--- src/rtl/mdio_master.sv ---
// Clause 22 MDIO management master: one register read/write request at a time,
// serialised onto MDC/MDIO through an external tri-state pad buffer.
module mdio_master #(
    parameter int CLK_DIV      = 10,
    parameter int PREAMBLE_LEN = 32
) (
    input  logic        CLK,
    input  logic        RST,
    input  logic        req_valid,
    output logic        req_ready,
    input  logic        req_write,
    input  logic [4:0]  req_phy,
    input  logic [4:0]  req_reg,
    input  logic [15:0] req_wdata,
    output logic        rsp_valid,
    output logic [15:0] rsp_rdata,
    output logic        rsp_err,
    output logic        mdc,
    output logic        mdio_oe,
    output logic        mdio_o,
    input  logic        mdio_i
);
    localparam int N  = PREAMBLE_LEN + 32;
    localparam int PW = (CLK_DIV > 1) ? $clog2(CLK_DIV) : 1;
    localparam logic [PW-1:0] PH_LAST  = PW'(CLK_DIV - 1);
    localparam logic [5:0]    LAST_BIT = 6'(N - 1);
    localparam logic [5:0]    TA2_BIT  = 6'(PREAMBLE_LEN + 15);

    typedef enum logic [2:0] {IDLE, PRE, CMD, TA, DATA} state_t;

    state_t        state;
    state_t        nxt_state;
    logic [PW-1:0] phase;
    logic [5:0]    bit_cnt;
    logic [5:0]    nb;
    int            nb_i;
    logic [31:0]   frame;
    logic [31:0]   new_frame;
    logic          is_write;
    logic [14:0]   shift;
    logic          ta_err;
    logic          nxt_o;
    logic          nxt_oe;

    // Post-preamble part of the frame; read TA/DATA slots hold 1 (bus released).
    always_comb begin
        new_frame = {2'b01, req_write ? 2'b01 : 2'b10, req_phy, req_reg,
                     req_write ? 2'b10 : 2'b11,
                     req_write ? req_wdata : 16'hFFFF};
        nb        = bit_cnt + 6'd1;
        nb_i      = int'(nb);
        nxt_o     = 1'b1;
        nxt_state = DATA;
        if (nb_i < PREAMBLE_LEN) begin
            nxt_state = PRE;
        end else begin
            nxt_o = frame[5'(31 + PREAMBLE_LEN - nb_i)];
            if (nb_i < PREAMBLE_LEN + 14)
                nxt_state = CMD;
            else if (nb_i < PREAMBLE_LEN + 16)
                nxt_state = TA;
        end
        nxt_oe = is_write || (nb_i < PREAMBLE_LEN + 14);
    end

    always_ff @(posedge CLK) begin
        if (RST) begin
            state     <= IDLE;
            req_ready <= 1'b0;
            rsp_valid <= 1'b0;
            rsp_rdata <= 16'h0;
            rsp_err   <= 1'b0;
            mdc       <= 1'b0;
            mdio_oe   <= 1'b0;
            mdio_o    <= 1'b1;
            phase     <= '0;
            bit_cnt   <= '0;
            frame     <= '0;
            is_write  <= 1'b0;
            shift     <= '0;
            ta_err    <= 1'b0;
        end else begin
            rsp_valid <= 1'b0;
            case (state)
                IDLE: begin
                    mdc       <= 1'b0;
                    req_ready <= 1'b1;
                    if (req_valid && req_ready) begin
                        req_ready <= 1'b0;
                        is_write  <= req_write;
                        frame     <= new_frame;
                        bit_cnt   <= '0;
                        phase     <= '0;
                        mdio_oe   <= 1'b1;
                        mdio_o    <= (PREAMBLE_LEN > 0) ? 1'b1 : new_frame[31];
                        state     <= (PREAMBLE_LEN > 0) ? PRE : CMD;
                    end
                end
                default: begin
                    if (phase == PH_LAST) begin
                        phase <= '0;
                        mdc   <= ~mdc;
                        // End of the high phase closes the current bit.
                        if (mdc) begin
                            if (state == TA && bit_cnt == TA2_BIT)
                                ta_err <= mdio_i;
                            if (state == DATA)
                                shift <= {shift[13:0], mdio_i};
                            if (bit_cnt == LAST_BIT) begin
                                state     <= IDLE;
                                req_ready <= 1'b1;
                                rsp_valid <= 1'b1;
                                mdio_oe   <= 1'b0;
                                mdio_o    <= 1'b1;
                                rsp_rdata <= is_write ? 16'h0 : {shift, mdio_i};
                                rsp_err   <= is_write ? 1'b0 : ta_err;
                            end else begin
                                bit_cnt <= nb;
                                state   <= nxt_state;
                                mdio_o  <= nxt_o;
                                mdio_oe <= nxt_oe;
                            end
                        end
                    end else begin
                        phase <= phase + PW'(1);
                    end
                end
            endcase
        end
    end
endmodule

--- config.mk ---
export PLATFORM = ihp-sg13g2
export DESIGN_NAME = mdio_master
export DESIGN_NICKNAME = d
export VERILOG_FILES = /design/src/rtl/mdio_master.sv
export SDC_FILE = /design/constraint.sdc
export NUM_CORES = 1
export LEC_CHECK = 0
export ABC_AREA = 1
export BUFFER_PORTS_ARGS = -buffer_cell sg13g2_buf_1
export CORE_MARGIN = 22
export CORE_UTILIZATION = 41
export DETAILED_ROUTE_END_ITERATION = 16
export GPL_ROUTABILITY_DRIVEN = 1
export PLACE_DENSITY = 0.72
export RECOVER_POWER = 50
export SYNTH_ARGS = -nofsm -noshare
export SYNTH_HDL_FRONTEND = slang
export SYNTH_SLANG_ARGS = --single-unit
--- constraint.sdc ---
create_clock -name CLK -period 1.2 [get_ports CLK]
set_input_delay 0.12 -clock CLK [delete_from_list [all_inputs] [get_ports CLK]]
set_output_delay 0.12 -clock CLK [all_outputs]
set_load 0.01 [all_outputs]
--- ihp-sg13g2_excerpts/config.mk ---
# Excerpt of ihp-sg13g2/config.mk
# A value set with ?= is a default, which the design's own settings replace.
export DONT_USE_CELLS += \
sg13g2_lgcp_1 \
sg13g2_sighold \
sg13g2_slgcp_1 \
sg13g2_dfrbp_2
export IO_PLACER_V ?= Metal2
export IO_PLACER_H ?= Metal3
export MIN_ROUTING_LAYER    ?= Metal2
export MAX_ROUTING_LAYER    ?= Metal5
--- ihp-sg13g2_excerpts/tech.lef ---
# Excerpt of ihp-sg13g2/lef/sg13g2_tech.lef
LAYER Metal2
  TYPE ROUTING ;
  DIRECTION VERTICAL ;
  PITCH 0.48 ;
  WIDTH 0.20 ;
END Metal2
LAYER Metal3
  TYPE ROUTING ;
  DIRECTION HORIZONTAL ;
  PITCH 0.42 ;
  WIDTH 0.20 ;
END Metal3
LAYER Metal4
  TYPE ROUTING ;
  DIRECTION VERTICAL ;
  PITCH 0.48 ;
  WIDTH 0.20 ;
END Metal4
LAYER Metal5
  TYPE ROUTING ;
  DIRECTION HORIZONTAL ;
  PITCH 0.42 ;
  WIDTH 0.20 ;
END Metal5
# Excerpt of ihp-sg13g2/lef/sg13g2_stdcell.lef
SITE CoreSite
  CLASS CORE ;
  SIZE 0.48 BY 3.78 ;
END CoreSite
--- ihp-sg13g2_excerpts/setRC.tcl ---
# Excerpt of ihp-sg13g2/setRC.tcl
# Resistance in kohm and capacitance in pF, per um of wire. Final timing uses extracted values instead.
set_layer_rc -layer Metal2 -resistance 2.53519E-03 -capacitance 1.69121E-04
set_layer_rc -layer Metal3 -resistance 1.54329E-03 -capacitance 1.82832E-04
set_layer_rc -layer Metal4 -resistance 6.31424E-04 -capacitance 1.66454E-04
set_layer_rc -layer Metal5 -resistance 6.84051E-04 -capacitance 8.57431E-05
set_wire_rc -signal -resistance 2.07259E-03 -capacitance 1.73072E-04
set_wire_rc -clock -resistance 2.48603E-03 -capacitance 1.44812E-04
--- ihp-sg13g2_excerpts/cells.lib ---
/* Excerpt of the cell library that the flow read, with its values unchanged. It holds, for a
   selection of cell families, the type with the most instances after synthesis of the first run.
   Some cells of the worst setup path after synthesis of the first run are included. Some of that
   path's arcs have their delay table, in full. Everything else is left out. */
/* ihp-sg13g2/lib/sg13g2_stdcell_typ_1p20V_25C.lib */
library (sg13g2_stdcell_typ_1p20V_25C) {
  delay_model : table_lookup;
  capacitive_load_unit (1,pf);
  leakage_power_unit : "1pW";
  time_unit : "1ns";
  voltage_unit : "1V";
  input_threshold_pct_fall : 50;
  input_threshold_pct_rise : 50;
  nom_temperature : 25;
  nom_voltage : 1.2;
  output_threshold_pct_fall : 50;
  output_threshold_pct_rise : 50;
  slew_lower_threshold_pct_fall : 20;
  slew_lower_threshold_pct_rise : 20;
  slew_upper_threshold_pct_fall : 80;
  slew_upper_threshold_pct_rise : 80;
  operating_conditions (sg13g2_stdcell_typ_1p20V_25C) {
    process : 1;
    temperature : 25;
    voltage : 1.2;
  }
  lu_table_template (TIMING_DELAY_7x7ds1) {
    variable_1 : input_net_transition;
    variable_2 : total_output_net_capacitance;
  }
  cell (sg13g2_dfrbpq_1) {
    area : 48.9888;
    cell_leakage_power : 510.516;
    pin (Q) {
      direction : "output";
      function : "IQ";
    }
    pin (CLK) {
      direction : "input";
      capacitance : 0.00276968;
      rise_capacitance : 0.00296935;
      fall_capacitance : 0.00253673;
    }
    pin (D) {
      direction : "input";
      capacitance : 0.00141962;
      rise_capacitance : 0.00140953;
      fall_capacitance : 0.00142972;
    }
    pin (RESET_B) {
      direction : "input";
      capacitance : 0.00508666;
      rise_capacitance : 0.00509659;
      fall_capacitance : 0.00507838;
    }
    ff (IQ,IQN) {
      clear : "RESET_B'";
      clocked_on : "CLK";
      next_state : "D";
    }
  }
  cell (sg13g2_inv_4) {
    area : 10.8864;
    pin (Y) {
      direction : "output";
      function : "!(A)";
      timing () {
        related_pin : "A";
        timing_sense : negative_unate;
        timing_type : combinational;
        cell_fall (TIMING_DELAY_7x7ds1) {
          index_1 ("0.0186, 0.0966, 0.174, 0.3294, 0.6408, 1.263, 2.5074");
          index_2 ("0.001, 0.0936, 0.156, 0.2592, 0.432, 0.72, 1.2");
          values ( \
            "0.0162646, 0.0721143, 0.106943, 0.164463, 0.260761, 0.421334, 0.688736", \
            "0.0319803, 0.117677, 0.155566, 0.214491, 0.310953, 0.471342, 0.73874", \
            "0.0399339, 0.151627, 0.196367, 0.260684, 0.359729, 0.520436, 0.787565", \
            "0.0498548, 0.202455, 0.260076, 0.338028, 0.4494, 0.616963, 0.884761", \
            "0.0632911, 0.277363, 0.355427, 0.458509, 0.59727, 0.791468, 1.07765", \
            "0.0809626, 0.381209, 0.492814, 0.63427, 0.822692, 1.06998, 1.41155", \
            "0.10351, 0.516585, 0.67809, 0.883321, 1.14304, 1.48649, 1.93155" \
          );
        }
      }
    }
    pin (A) {
      direction : "input";
      capacitance : 0.0112211;
      rise_capacitance : 0.0114223;
      fall_capacitance : 0.0110198;
    }
  }
  cell (sg13g2_nand2_1) {
    area : 7.2576;
    cell_leakage_power : 81.2456;
    pin (Y) {
      direction : "output";
      function : "!(A*B)";
    }
    pin (A) {
      direction : "input";
      capacitance : 0.00288593;
      rise_capacitance : 0.00292764;
      fall_capacitance : 0.00284422;
    }
    pin (B) {
      direction : "input";
      capacitance : 0.00297812;
      rise_capacitance : 0.00309603;
      fall_capacitance : 0.0028602;
    }
  }
  cell (sg13g2_nand3_1) {
    area : 9.072;
    pin (Y) {
      direction : "output";
      function : "!(A*B*C)";
      timing () {
        related_pin : "A";
        timing_sense : negative_unate;
        timing_type : combinational;
        cell_fall (TIMING_DELAY_7x7ds1) {
          index_1 ("0.0186, 0.0966, 0.174, 0.3294, 0.6408, 1.263, 2.5074");
          index_2 ("0.001, 0.0234, 0.039, 0.0648, 0.108, 0.18, 0.3");
          values ( \
            "0.0439296, 0.180243, 0.273306, 0.426913, 0.684112, 1.11264, 1.82685", \
            "0.0694206, 0.217081, 0.310674, 0.464647, 0.722055, 1.15111, 1.86538", \
            "0.0856332, 0.252329, 0.347774, 0.502035, 0.759518, 1.18809, 1.90242", \
            "0.108146, 0.311207, 0.416124, 0.575859, 0.834069, 1.2623, 1.97746", \
            "0.140848, 0.401689, 0.527262, 0.708536, 0.98259, 1.41476, 2.12781", \
            "0.187646, 0.531913, 0.692326, 0.915855, 1.23504, 1.70455, 2.43509", \
            "0.254861, 0.712685, 0.926169, 1.21319, 1.61689, 2.17871, 2.99382" \
          );
        }
      }
    }
    pin (A) {
      direction : "input";
      capacitance : 0.00287977;
      rise_capacitance : 0.00291574;
      fall_capacitance : 0.0028438;
    }
    pin (B) {
      direction : "input";
      capacitance : 0.00300949;
      rise_capacitance : 0.00311491;
      fall_capacitance : 0.00290407;
    }
    pin (C) {
      direction : "input";
      capacitance : 0.00297917;
      rise_capacitance : 0.00310025;
      fall_capacitance : 0.00285809;
    }
  }
  cell (sg13g2_nor2_1) {
    area : 7.2576;
    pin (Y) {
      direction : "output";
      function : "!(A+B)";
      timing () {
        related_pin : "B";
        timing_sense : negative_unate;
        timing_type : combinational;
        cell_rise (TIMING_DELAY_7x7ds1) {
          index_1 ("0.0186, 0.0966, 0.174, 0.3294, 0.6408, 1.263, 2.5074");
          index_2 ("0.001, 0.0234, 0.039, 0.0648, 0.108, 0.18, 0.3");
          values ( \
            "0.0354437, 0.167884, 0.257977, 0.406183, 0.654438, 1.06774, 1.75696", \
            "0.0583183, 0.203188, 0.293381, 0.442158, 0.690831, 1.10461, 1.79402", \
            "0.0706742, 0.236449, 0.327929, 0.476635, 0.725244, 1.14, 1.82824", \
            "0.0875366, 0.294866, 0.395804, 0.54924, 0.798443, 1.21217, 1.90141", \
            "0.110238, 0.382659, 0.507416, 0.682432, 0.944948, 1.36212, 2.05097", \
            "0.139966, 0.503209, 0.664244, 0.885028, 1.19355, 1.64636, 2.34522", \
            "0.178398, 0.659607, 0.878351, 1.16965, 1.5666, 2.11326, 2.89652" \
          );
        }
      }
    }
    pin (A) {
      direction : "input";
      capacitance : 0.00304068;
      rise_capacitance : 0.00301218;
      fall_capacitance : 0.00306918;
    }
    pin (B) {
      direction : "input";
      capacitance : 0.00291906;
      rise_capacitance : 0.00299277;
      fall_capacitance : 0.00284534;
    }
  }
  cell (sg13g2_o21ai_1) {
    area : 9.072;
    cell_leakage_power : 126.64;
    pin (Y) {
      direction : "output";
      function : "!((A1+A2)*B1)";
    }
    pin (A1) {
      direction : "input";
      capacitance : 0.00337155;
      rise_capacitance : 0.00346418;
      fall_capacitance : 0.00327892;
    }
    pin (A2) {
      direction : "input";
      capacitance : 0.0033406;
      rise_capacitance : 0.00352754;
      fall_capacitance : 0.00315366;
    }
    pin (B1) {
      direction : "input";
      capacitance : 0.00320963;
      rise_capacitance : 0.00329962;
      fall_capacitance : 0.00311964;
    }
  }
}
Word-level counts from Yosys, hierarchy flattened
Cells that the tools add are included.
{"block": "word_totals", "word_cells": 87, "out_inout_bits": 22, "reg_bits": 83, "in_bits": 31}
{"block": "op_classes", "mux": 40, "addsub": 3, "n_bitwise": 3, "order_cmp": 4, "reduce_logical": 16, "n_eq_ne": 7}
{"operator": "$mux 16", "count": 2}
{"operator": "$mux 6", "count": 5}
{"operator": "$mux 3", "count": 8}
{"operator": "$mux 1", "count": 20}
{"operator": "$lt 6x6->1 const B", "count": 3}
{"operator": "$reduce_and 4->1", "count": 4}
{"operator": "$eq 6x6->1 const B", "count": 2}
{"operator": "$mux 4", "count": 3}
{"operator": "$lt 5x7->1 const B", "count": 1}
{"operator": "$add 6x1->6 const B", "count": 1}
{"operator": "$reduce_and 3->1", "count": 2}
{"operator": "$reduce_bool 2->1", "count": 3}
{"operator": "$bmux 1 s5", "count": 1}
{"operator": "$sub 5x5->5 const A", "count": 1}
{"operator": "$add 4x1->4 const B", "count": 1}
{"operator": "$eq 4x4->1 const B", "count": 1}
{"operator": "$reduce_or 4->1", "count": 1}
{"operator": "$eq 3x2->1 const B", "count": 1}
{"operator": "$eq 3x3->1 const B", "count": 1}
{"operator": "$logic_not 3->1", "count": 1}
{"operator": "$not 1->1", "count": 3}
{"operator": "$logic_and 1x1->1", "count": 2}
{"operator": "$mux 2", "count": 1}
{"operator": "$ne 2x1->1 const B", "count": 1}
{"operator": "4 further kinds", "count": 4}

Longest topological paths before layout
Gate-level depths: netlist of the first run.
{"block": "depth", "ltp_word": 10, "depth_mapped": 13, "depth_no_buf": 12}

Least setup slack after synthesis of the first run
OpenSTA, ideal clock, no wires.
{"block": "synth_timing", "path_type": "register -> register", "start": "register phase[0]", "end": "register state[0]", "t_required_ns": 1.074, "setup_time_ns": 0.126, "setup_slack_ns": 0.017, "t_arrival_ns": 1.057, "period_less_slack_ns": 1.183, "n_path_buf": 0, "path_stages_with_launch": 11, "path_cell_list": "dfrbpq_1 > nor2b_2 > nand3_1 > inv_1 > nand2_2 > nor2_1 > nor2_2 > nor2_2 > inv_4 > a21o_1 > a21oi_1"}
{"block": "synth_between", "elab_chain_len": 3}
{"item": "start: declaration", "line": "33", "source": "logic [PW-1:0] phase;"}
{"item": "start signal: assignment", "line": "125", "source": "phase <= phase + PW'(1);"}
{"item": "$eq 4x4->1", "line": "100", "source": "if (phase == PH_LAST) begin"}
{"item": "$reduce_bool 2->1 (no line)"}
{"item": "$reduce_and 3->1 (no line)"}
{"item": "end signal: assignment", "line": "96", "source": "state <= (PREAMBLE_LEN > 0) ? PRE : CMD;"}
{"item": "end signal: assignment", "line": "119", "source": "state <= nxt_state;"}
{"item": "end: declaration", "line": "31", "source": "state_t state;"}
Every way passes these cells.
A chain may end at the register's enable or synchronous reset.

Final worst setup path of the first run
{"block": "layout_timing", "start": "register state[2]", "end": "register frame[20]"}
{"block": "layout_between", "elab_chain_len": 2}
{"item": "$logic_not 3->1", "line": "84", "source": "case (state)"}
{"item": "$reduce_and 2->1 (no line)"}
{"item": "end signal: assignment", "line": "91", "source": "frame <= new_frame;"}
{"item": "end: declaration", "line": "37", "source": "logic [31:0] frame;"}
Every way passes these cells.

The excerpt's cells in the synthesized netlist of the first run
{"lib_cell": "dfrbpq_1", "count": 80, "area_um2": 3919.1}
{"lib_cell": "o21ai_1", "count": 64, "area_um2": 580.6}
{"lib_cell": "nand2_1", "count": 64, "area_um2": 464.5}
{"lib_cell": "nand3_1", "count": 37, "area_um2": 335.7}
{"lib_cell": "nor2_1", "count": 17, "area_um2": 123.4}
{"lib_cell": "inv_4", "count": 3, "area_um2": 32.7}
{"lib_cell": "other types (19)", "count": 187, "area_um2": 1527.5}
{"lib_cell": "all cells", "count": 452, "area_um2": 6983.4}

Worst setup path after synthesis of the first run, arc by arc
OpenSTA, ideal clock, no wires.
{"block": "synth_path_start", "path_type": "register -> register", "launch_clock_arrival_ns": 0.0000}
{"lib_cell": "dfrbpq_1", "arc": "CLK->Q", "edges": "rise->rise", "input_transition_ns": 0.0000, "fanout": 6, "load_pF": 0.0185, "cell_delay_ns": 0.1983, "t_out_ns": 0.1983}
{"lib_cell": "nor2b_2", "arc": "B_N->Y", "edges": "rise->rise", "input_transition_ns": 0.0845, "fanout": 2, "load_pF": 0.0060, "cell_delay_ns": 0.1255, "t_out_ns": 0.3238}
{"lib_cell": "nand3_1", "arc": "A->Y", "edges": "rise->fall", "input_transition_ns": 0.0489, "fanout": 2, "load_pF": 0.0058, "cell_delay_ns": 0.0841, "t_out_ns": 0.4080}
{"lib_cell": "inv_1", "arc": "A->Y", "edges": "fall->rise", "input_transition_ns": 0.0766, "fanout": 2, "load_pF": 0.0087, "cell_delay_ns": 0.0629, "t_out_ns": 0.4708}
{"lib_cell": "nand2_2", "arc": "A->Y", "edges": "rise->fall", "input_transition_ns": 0.0534, "fanout": 4, "load_pF": 0.0143, "cell_delay_ns": 0.0690, "t_out_ns": 0.5398}
{"lib_cell": "nor2_1", "arc": "B->Y", "edges": "fall->rise", "input_transition_ns": 0.0598, "fanout": 2, "load_pF": 0.0086, "cell_delay_ns": 0.0950, "t_out_ns": 0.6348}
{"lib_cell": "nor2_2", "arc": "B->Y", "edges": "rise->fall", "input_transition_ns": 0.0950, "fanout": 6, "load_pF": 0.0198, "cell_delay_ns": 0.0786, "t_out_ns": 0.7134}
{"lib_cell": "nor2_2", "arc": "B->Y", "edges": "fall->rise", "input_transition_ns": 0.0534, "fanout": 6, "load_pF": 0.0266, "cell_delay_ns": 0.1240, "t_out_ns": 0.8373}
{"lib_cell": "inv_4", "arc": "A->Y", "edges": "rise->fall", "input_transition_ns": 0.1288, "fanout": 9, "load_pF": 0.0255, "cell_delay_ns": 0.0608, "t_out_ns": 0.8981}
{"lib_cell": "a21o_1", "arc": "B1->X", "edges": "fall->fall", "input_transition_ns": 0.0434, "fanout": 1, "load_pF": 0.0030, "cell_delay_ns": 0.1064, "t_out_ns": 1.0045}
{"lib_cell": "a21oi_1", "arc": "A1->Y", "edges": "fall->rise", "input_transition_ns": 0.0285, "fanout": 1, "load_pF": 0.0014, "cell_delay_ns": 0.0526, "t_out_ns": 1.0571}
{"block": "synth_path_end", "t_arrival_ns": 1.0571, "t_required_ns": 1.0738, "setup_slack_ns": 0.0167}

==> results.cfg, run 1 <==
[final_layout]
design_area_sq_um = 9580
drive_gt1_share_pct = 11.0
diodes = 0
fin_nets = 732
num-fill-cells = 888
syn2layout_area_growth_pct = 37.2
layout.cells.non_filler = 699

[logic_synthesis]
synthMuxAreaShare_pct = 0
synth_simple_gate_area_share_pct = 17.8
ys_seq_elements = 80
synth_compound_area_share_pct = 17.7
synth_comb_area_leader = simple AND/OR/NAND/NOR gates
ys_warn_count = 1
ys_types = 25
yosys.area_share.xor_xnor_pct = 0.624
ys_seq_area_share_pct = 56.1
syn_avg_cell_area_sq_um = 15.5
syn_area_sq_um = 6980
synth_cells = 452

[place]
dp_cells = 633
dp_slack_ns = -0.0788
place.gp.congestion = 0.532
place_area_sq_um = 8420
hpwl_mm = 10.4
io_buffers = 52

[clocking]
clk_pin_slew_ns = 0.03
cts-root-buf = buf_4
clkLatencyLatePin_ns = 0.33
clock_sinks = 80
numCtsBuffers = 17
cts_max_path_buffers = 2
tritoncts = built
h-tree-depth = 4

[sta]
fmax_mhz = 833
fin_crit_ns = 1.20
setup_viol = 1
finalHoldViolCount = 0
finClkSkew_ns = 0.00537
fin_tns_setup_ns = -0.0000252
worst_slack_ns = -0.0000252
tightest_slew_ns = 0.201
fin_crit_sh_pct = 100
rsz0062_at_grt = yes
relSlewSlack_pct = 92.0
drv_fanout = 1
drv_slew = 0

[worst_setup_path]
cp_top_family = buffers and inverters
critPathBufInv = 3
critPathLaunchType = flop
crit_fanout = 8
critical-path-max-stage-delay_ns = 0.22
crit_required_ns = 1.40
critPathMostFrequentCell = buf_1
crit_type = reg -> reg
path_cells = nor3_2 -> inv_4 -> nor2_2 -> buf_1 -> buf_1 -> o21ai_1 -> a21oi_1
endpoint_kind = flop
arrival_ns = 1.40
cp_slowest_cell = buf_1

[global_routing]
grt_overflow = 0
globalRouteTotalUtil_pct = 6.34
grt_pass1_wl_mm = 22.5
antenna_found_initial = 0
grt_max_degree = 17
grt_pass1_vias = 3700

[pwr]
leakagePower_nw = 504
clockPowerShare_pct = 26.6
ir_drop_mv = 11.1
seq_power_share_pct = 62.4
switching_share_pct = 18.0
power_switching_mw = 1.13
intPower_mw = 5.16
share_comb_of_total_power_pct = 11.0
powerDensity_nw_per_um2 = 657

[floorplanning]
dieArea_sq_um = 30500
fp.dieH_microns = 175
num_rows = 34
nWellTaps = 0
core_sq_um = 16700
die_w_microns = 175
initial_core_util_pct = 41.8
pin_count = 53

[min_path]
hp-class = in -> reg

[route]
metal3RoutedLength_mm = 5.83
dr_wl_metal4_microns = 296
wl_per_cell_microns = 19.9
drt_wl_total_mm = 13.9
firstDrtPassIters = 4
first_iter_violations = 137
vias = 3586
antenna_left = 0
drt-metal2-wl_mm = 7.75
viasPerCell = 5.13
drcViolationCount = 0

[run_status]
violations = max-fanout violations, negative setup slack
status = finished with violations

[run]
cap_violations = 0
## state kept, by name, summed over array words and instances (netlist names)
| name | count |
|---|---|
| ta_err | 1 |
| state | 3 |
| mdc | 1 |
| shift | 15 |
| req_ready | 1 |
| mdio_oe | 1 |
| phase | 4 |
| rsp_valid | 1 |
| rsp_err | 1 |
| mdio_o | 1 |
| rsp_rdata | 16 |
| frame | 29 |
| bit_cnt | 6 |
## power by group through the flow
stage	Combinational (mW)	Clock [mW]	Sequential (mW)
2_1_floorplan	0.361	0	3.94
3_3_place_gp	0.578	0	3.96
3_5_place_dp	0.592	0	3.96
4_1_cts	0.652	1.74	3.93
5_1_grt	0.768	1.84	3.94
6_report	0.691	1.67	3.93
## kinds of logic (layout without fill, tap and decap cells)
kind of cell,after synthesis,after routing
XOR/XNOR,3,3
other,1,80
flip-flops,80,80
AO/OA/AOI/OAI,134,134
buffers and inverters,86,254
AND/OR/NAND/NOR,148,148
## synthesized netlist by cell type, drive strengths merged
master / number / area, sq um
dfrbpq: 80 / 3920
nand2: 69 / 519
inv: 65 / 370
o21ai: 64 / 581
a21oi: 62 / 562
nand3: 37 / 336
nor2: 24 / 200
buf: 21 / 169
nor3: 8 / 79.8
a22oi: 6 / 65.1
nor2b: 4 / 39.9
nand4: 3 / 32.7
xnor2: 3 / 43.5
a21o: 2 / 25.4
and4: 1 / 14.5
nand2b: 1 / 9.07
nor4: 1 / 10.9
tiehi: 1 / 7.26
## layout make-up
type / count / area [sq um] / area share (%)
clock buffers: 17 / 392 / 4.09
inverters: 65 / 372 / 3.88
multi-input cells: 285 / 2570 / 26.8
flip-flops and latches: 80 / 3920 / 41.0
tie cells: 80 / 581 / 6.06
repair buffers: 172 / 1740 / 18.2
## placed cells by master (no fill, tap or decap), drive strengths merged
master,instances
nor4,1
nand2,69
nor2b,4
xnor2,3
o21ai,64
dlygate4sd3,27
nand3,37
nor3,8
tiehi,80
inv,65
a22oi,6
a21oi,62
and4,1
nand2b,1
a21o,2
buf,162
dfrbpq,80
nor2,24
nand4,3
## stage by stage
stage | utilization (%) | power, mW | hold slack, ns
2_1_floorplan | - | 4.31 | 0.219
4_1_cts | 56.0 | 6.32 | 0.00609
3_3_place_gp | 50.3 | 4.54 | 0.275
5_1_grt | 57.3 | 6.55 | 0.0121
6_report | 57.3 | 6.29 | 0.0178
3_5_place_dp | 50.3 | 4.55 | 0.281
## path summary, 6_finish.rpt
path	slack, ns	startpoint	end	cells past startpoint
worst max-delay path	-0.00003	state[2]	frame[20]	7
worst min register to register	0.29	rsp_rdata[10]	rsp_rdata[10]	2
worst min-delay path	0.02	RST	state[0]	2
worst max register to register	-0.00003	state[2]	frame[20]	7
## per-layer routing
metal | GRT usage [%] | share of wire, %
Metal3 | 9.89 | 42
Metal5 | 0 | 0
Metal4 | 0.0446 | 2.1
Metal2 | 16.2 | 56
## repair_timing
| item | 4_1_cts | 5_1_grt |
|---|---|---|
| endpoints found under the hold margin | 27 | 0 |
| resized for setup | 7 | 27 |
| hold buffers | 27 | 0 |
| setup endpoints to repair | 34 | 43 |
| pin swaps | 1 | 4 |
| setup buffers | 11 | 12 |
| gates cloned | 0 | 0 |
Power figures use the tool's default switching activity.
==> inputs of run 2 (changes only) <==
--- a/config.mk
+++ b/config.mk
@@ -6,7 +6,7 @@
 export NUM_CORES = 1
 export LEC_CHECK = 0
 export ABC_AREA = 1
-export BUFFER_PORTS_ARGS = -buffer_cell sg13g2_buf_1
+export BUFFER_PORTS_ARGS = -buffer_cell sg13g2_buf_2
 export CORE_MARGIN = 22
 export CORE_UTILIZATION = 41
 export DETAILED_ROUTE_END_ITERATION = 16
==> results.cfg, run 2 (synthesized netlist as in run 1, its figures left out) <==
[final_layout]
diodes = 0
largest_register = frame
num-fill-cells = 916
fin_nets = 746
largest_reg_flops = 29
design_area_sq_um = 9770
layout_common_cells = buf_1 (103), tiehi (80), dfrbpq_1 (78)
final_common_cell = buf_1
drive_gt1_share_pct = 15.0
syn2layout_area_growth_pct = 40.0
largest_registers = frame (29), rsp_rdata (16), shift (15)

[route]
viasPerCell = 5.22
first_iter_violations = 180
drt_wl_total_mm = 14.7
firstDrtPassIters = 4
wl_per_cell_microns = 20.6
antenna_left = 0
drt-metal2-wl_mm = 8.13
drcViolationCount = 0
dr_wl_metal4_microns = 547
vias = 3725
metal3RoutedLength_mm = 6.01

[worst_setup_path]
arrival_ns = 1.48
crit_type = reg -> reg
critPathLaunchType = flop
endpoint_kind = flop
crit_fanout = 7
crit_required_ns = 1.40

[floorplanning]
fp.dieH_microns = 175
pin_count = 53
dieArea_sq_um = 30500
core_sq_um = 16700
nWellTaps = 0
num_rows = 34
die_w_microns = 175
initial_core_util_pct = 41.8

[sta]
setup_viol = 41
tightest_slew_ns = 0.307
relSlewSlack_pct = 87.8
drv_slew = 0
finClkSkew_ns = 0.00477
fin_crit_sh_pct = 107
finalHoldViolCount = 0
fin_crit_ns = 1.28
worst_slack_ns = -0.0838
fmax_mhz = 779
drv_fanout = 1
rsz0062_at_grt = yes
whs_ns = 0.141

[global_routing]
globalRouteTotalUtil_pct = 6.64
antenna_found_initial = 0
grt_overflow = 0
grt_pass1_vias = 3871
grt_max_degree = 17
grt_pass1_wl_mm = 23.5

[run]
cap_violations = 0

[place]
io_buffers = 52
hpwl_mm = 10.4
place.gp.congestion = 0.532
place_area_sq_um = 8430

[pwr]
powerDensity_nw_per_um2 = 646
leakagePower_nw = 488
ir_drop_mv = 8.73

[clocking]
clock_sinks = 80
h-tree-depth = 4
cts_max_path_buffers = 2
clk_pin_slew_ns = 0.03
tritoncts = built
clkLatencyLatePin_ns = 0.33
cts-root-buf = buf_4
numCtsBuffers = 17

[min_path]
hp-class = in -> reg

[run_status]
status = finished with violations
violations = max-fanout violations, negative setup slack
## run 2: cell count changes in the layout (fill, tap and decap cells not counted), moves of 2 or more
cell / before / now
a21oi_1: 59 / 57
a21oi_2: 3 / 5
buf_1: 116 / 103
buf_2: 15 / 39
dlygate4sd3_1: 27 / 29
inv_1: 61 / 57
inv_2: 1 / 4
## run 2: area by class of cell
cell class / instances / area, sq um / area share, %
Clock buffer: 17 / 392 / 4.01
Inverter: 65 / 390 / 3.99
Timing Repair Buffer: 186 / 1910 / 19.6
Tie cell: 80 / 581 / 5.94
Multi-Input combinational cell: 285 / 2570 / 26.3
Sequential cell: 80 / 3920 / 40.1
## run 2: per-layer routing
layer   GRT usage [%]  up-vias  share of wire (%)
Metal5              0        -                  0
Metal4         0.0149        0                3.7
Metal3           10.1      101                 41
Metal2           17.3     1621                 55
Metal1              -     2003                  -
## run 2: power breakdown
group	internal, mW	switching, mW
Clock	1.00	0.682
Combinational	0.304	0.406
Sequential	3.85	0.0663
## run 2: per-stage QoR
stage	instances	power (mW)	util, %	worst slack [ns]	TNS (ns)
global route	713	6.54	58.5	-0.165	-7.60
detailed placement	634	4.52	50.4	-0.103	-1.27
finish	713	6.32	58.5	-0.0838	-1.33
global placement	634	4.51	50.4	-0.0703	-0.626
CTS	708	6.28	57.4	-0.0159	-0.168
floorplan	531	4.31	-	0.0167	0
## run 2: path summary, 6_finish.rpt
path                               start         end  slack [ns]  cells after the start
worst max-delay path            state[2]  bit_cnt[1]       -0.08                      9
worst max register to register  state[2]  bit_cnt[1]       -0.08                      9
worst min register to register  frame[7]    frame[7]        0.29                      2
worst min-delay path                 RST    state[0]        0.14                      3
## run 2: critical path, cell delays in order (launching register included)
cell and delay [ns]:
dfrbpq_1 0.20, nor3_1 0.22, buf_1 0.22, nor2_2 0.09, nor2_2 0.08, nor2_2 0.07, inv_4 0.05, buf_8 0.08
nand2_1 0.06, a21oi_1 0.09
## run 2: what timing repair did
item                                    CTS  global route
endpoints found under the setup margin   40            72
hold endpoints to repair                 29             0
pin swaps                                 8             8
hold buffers                             29             0
setup buffers                            28            11
resized for setup                        17            34
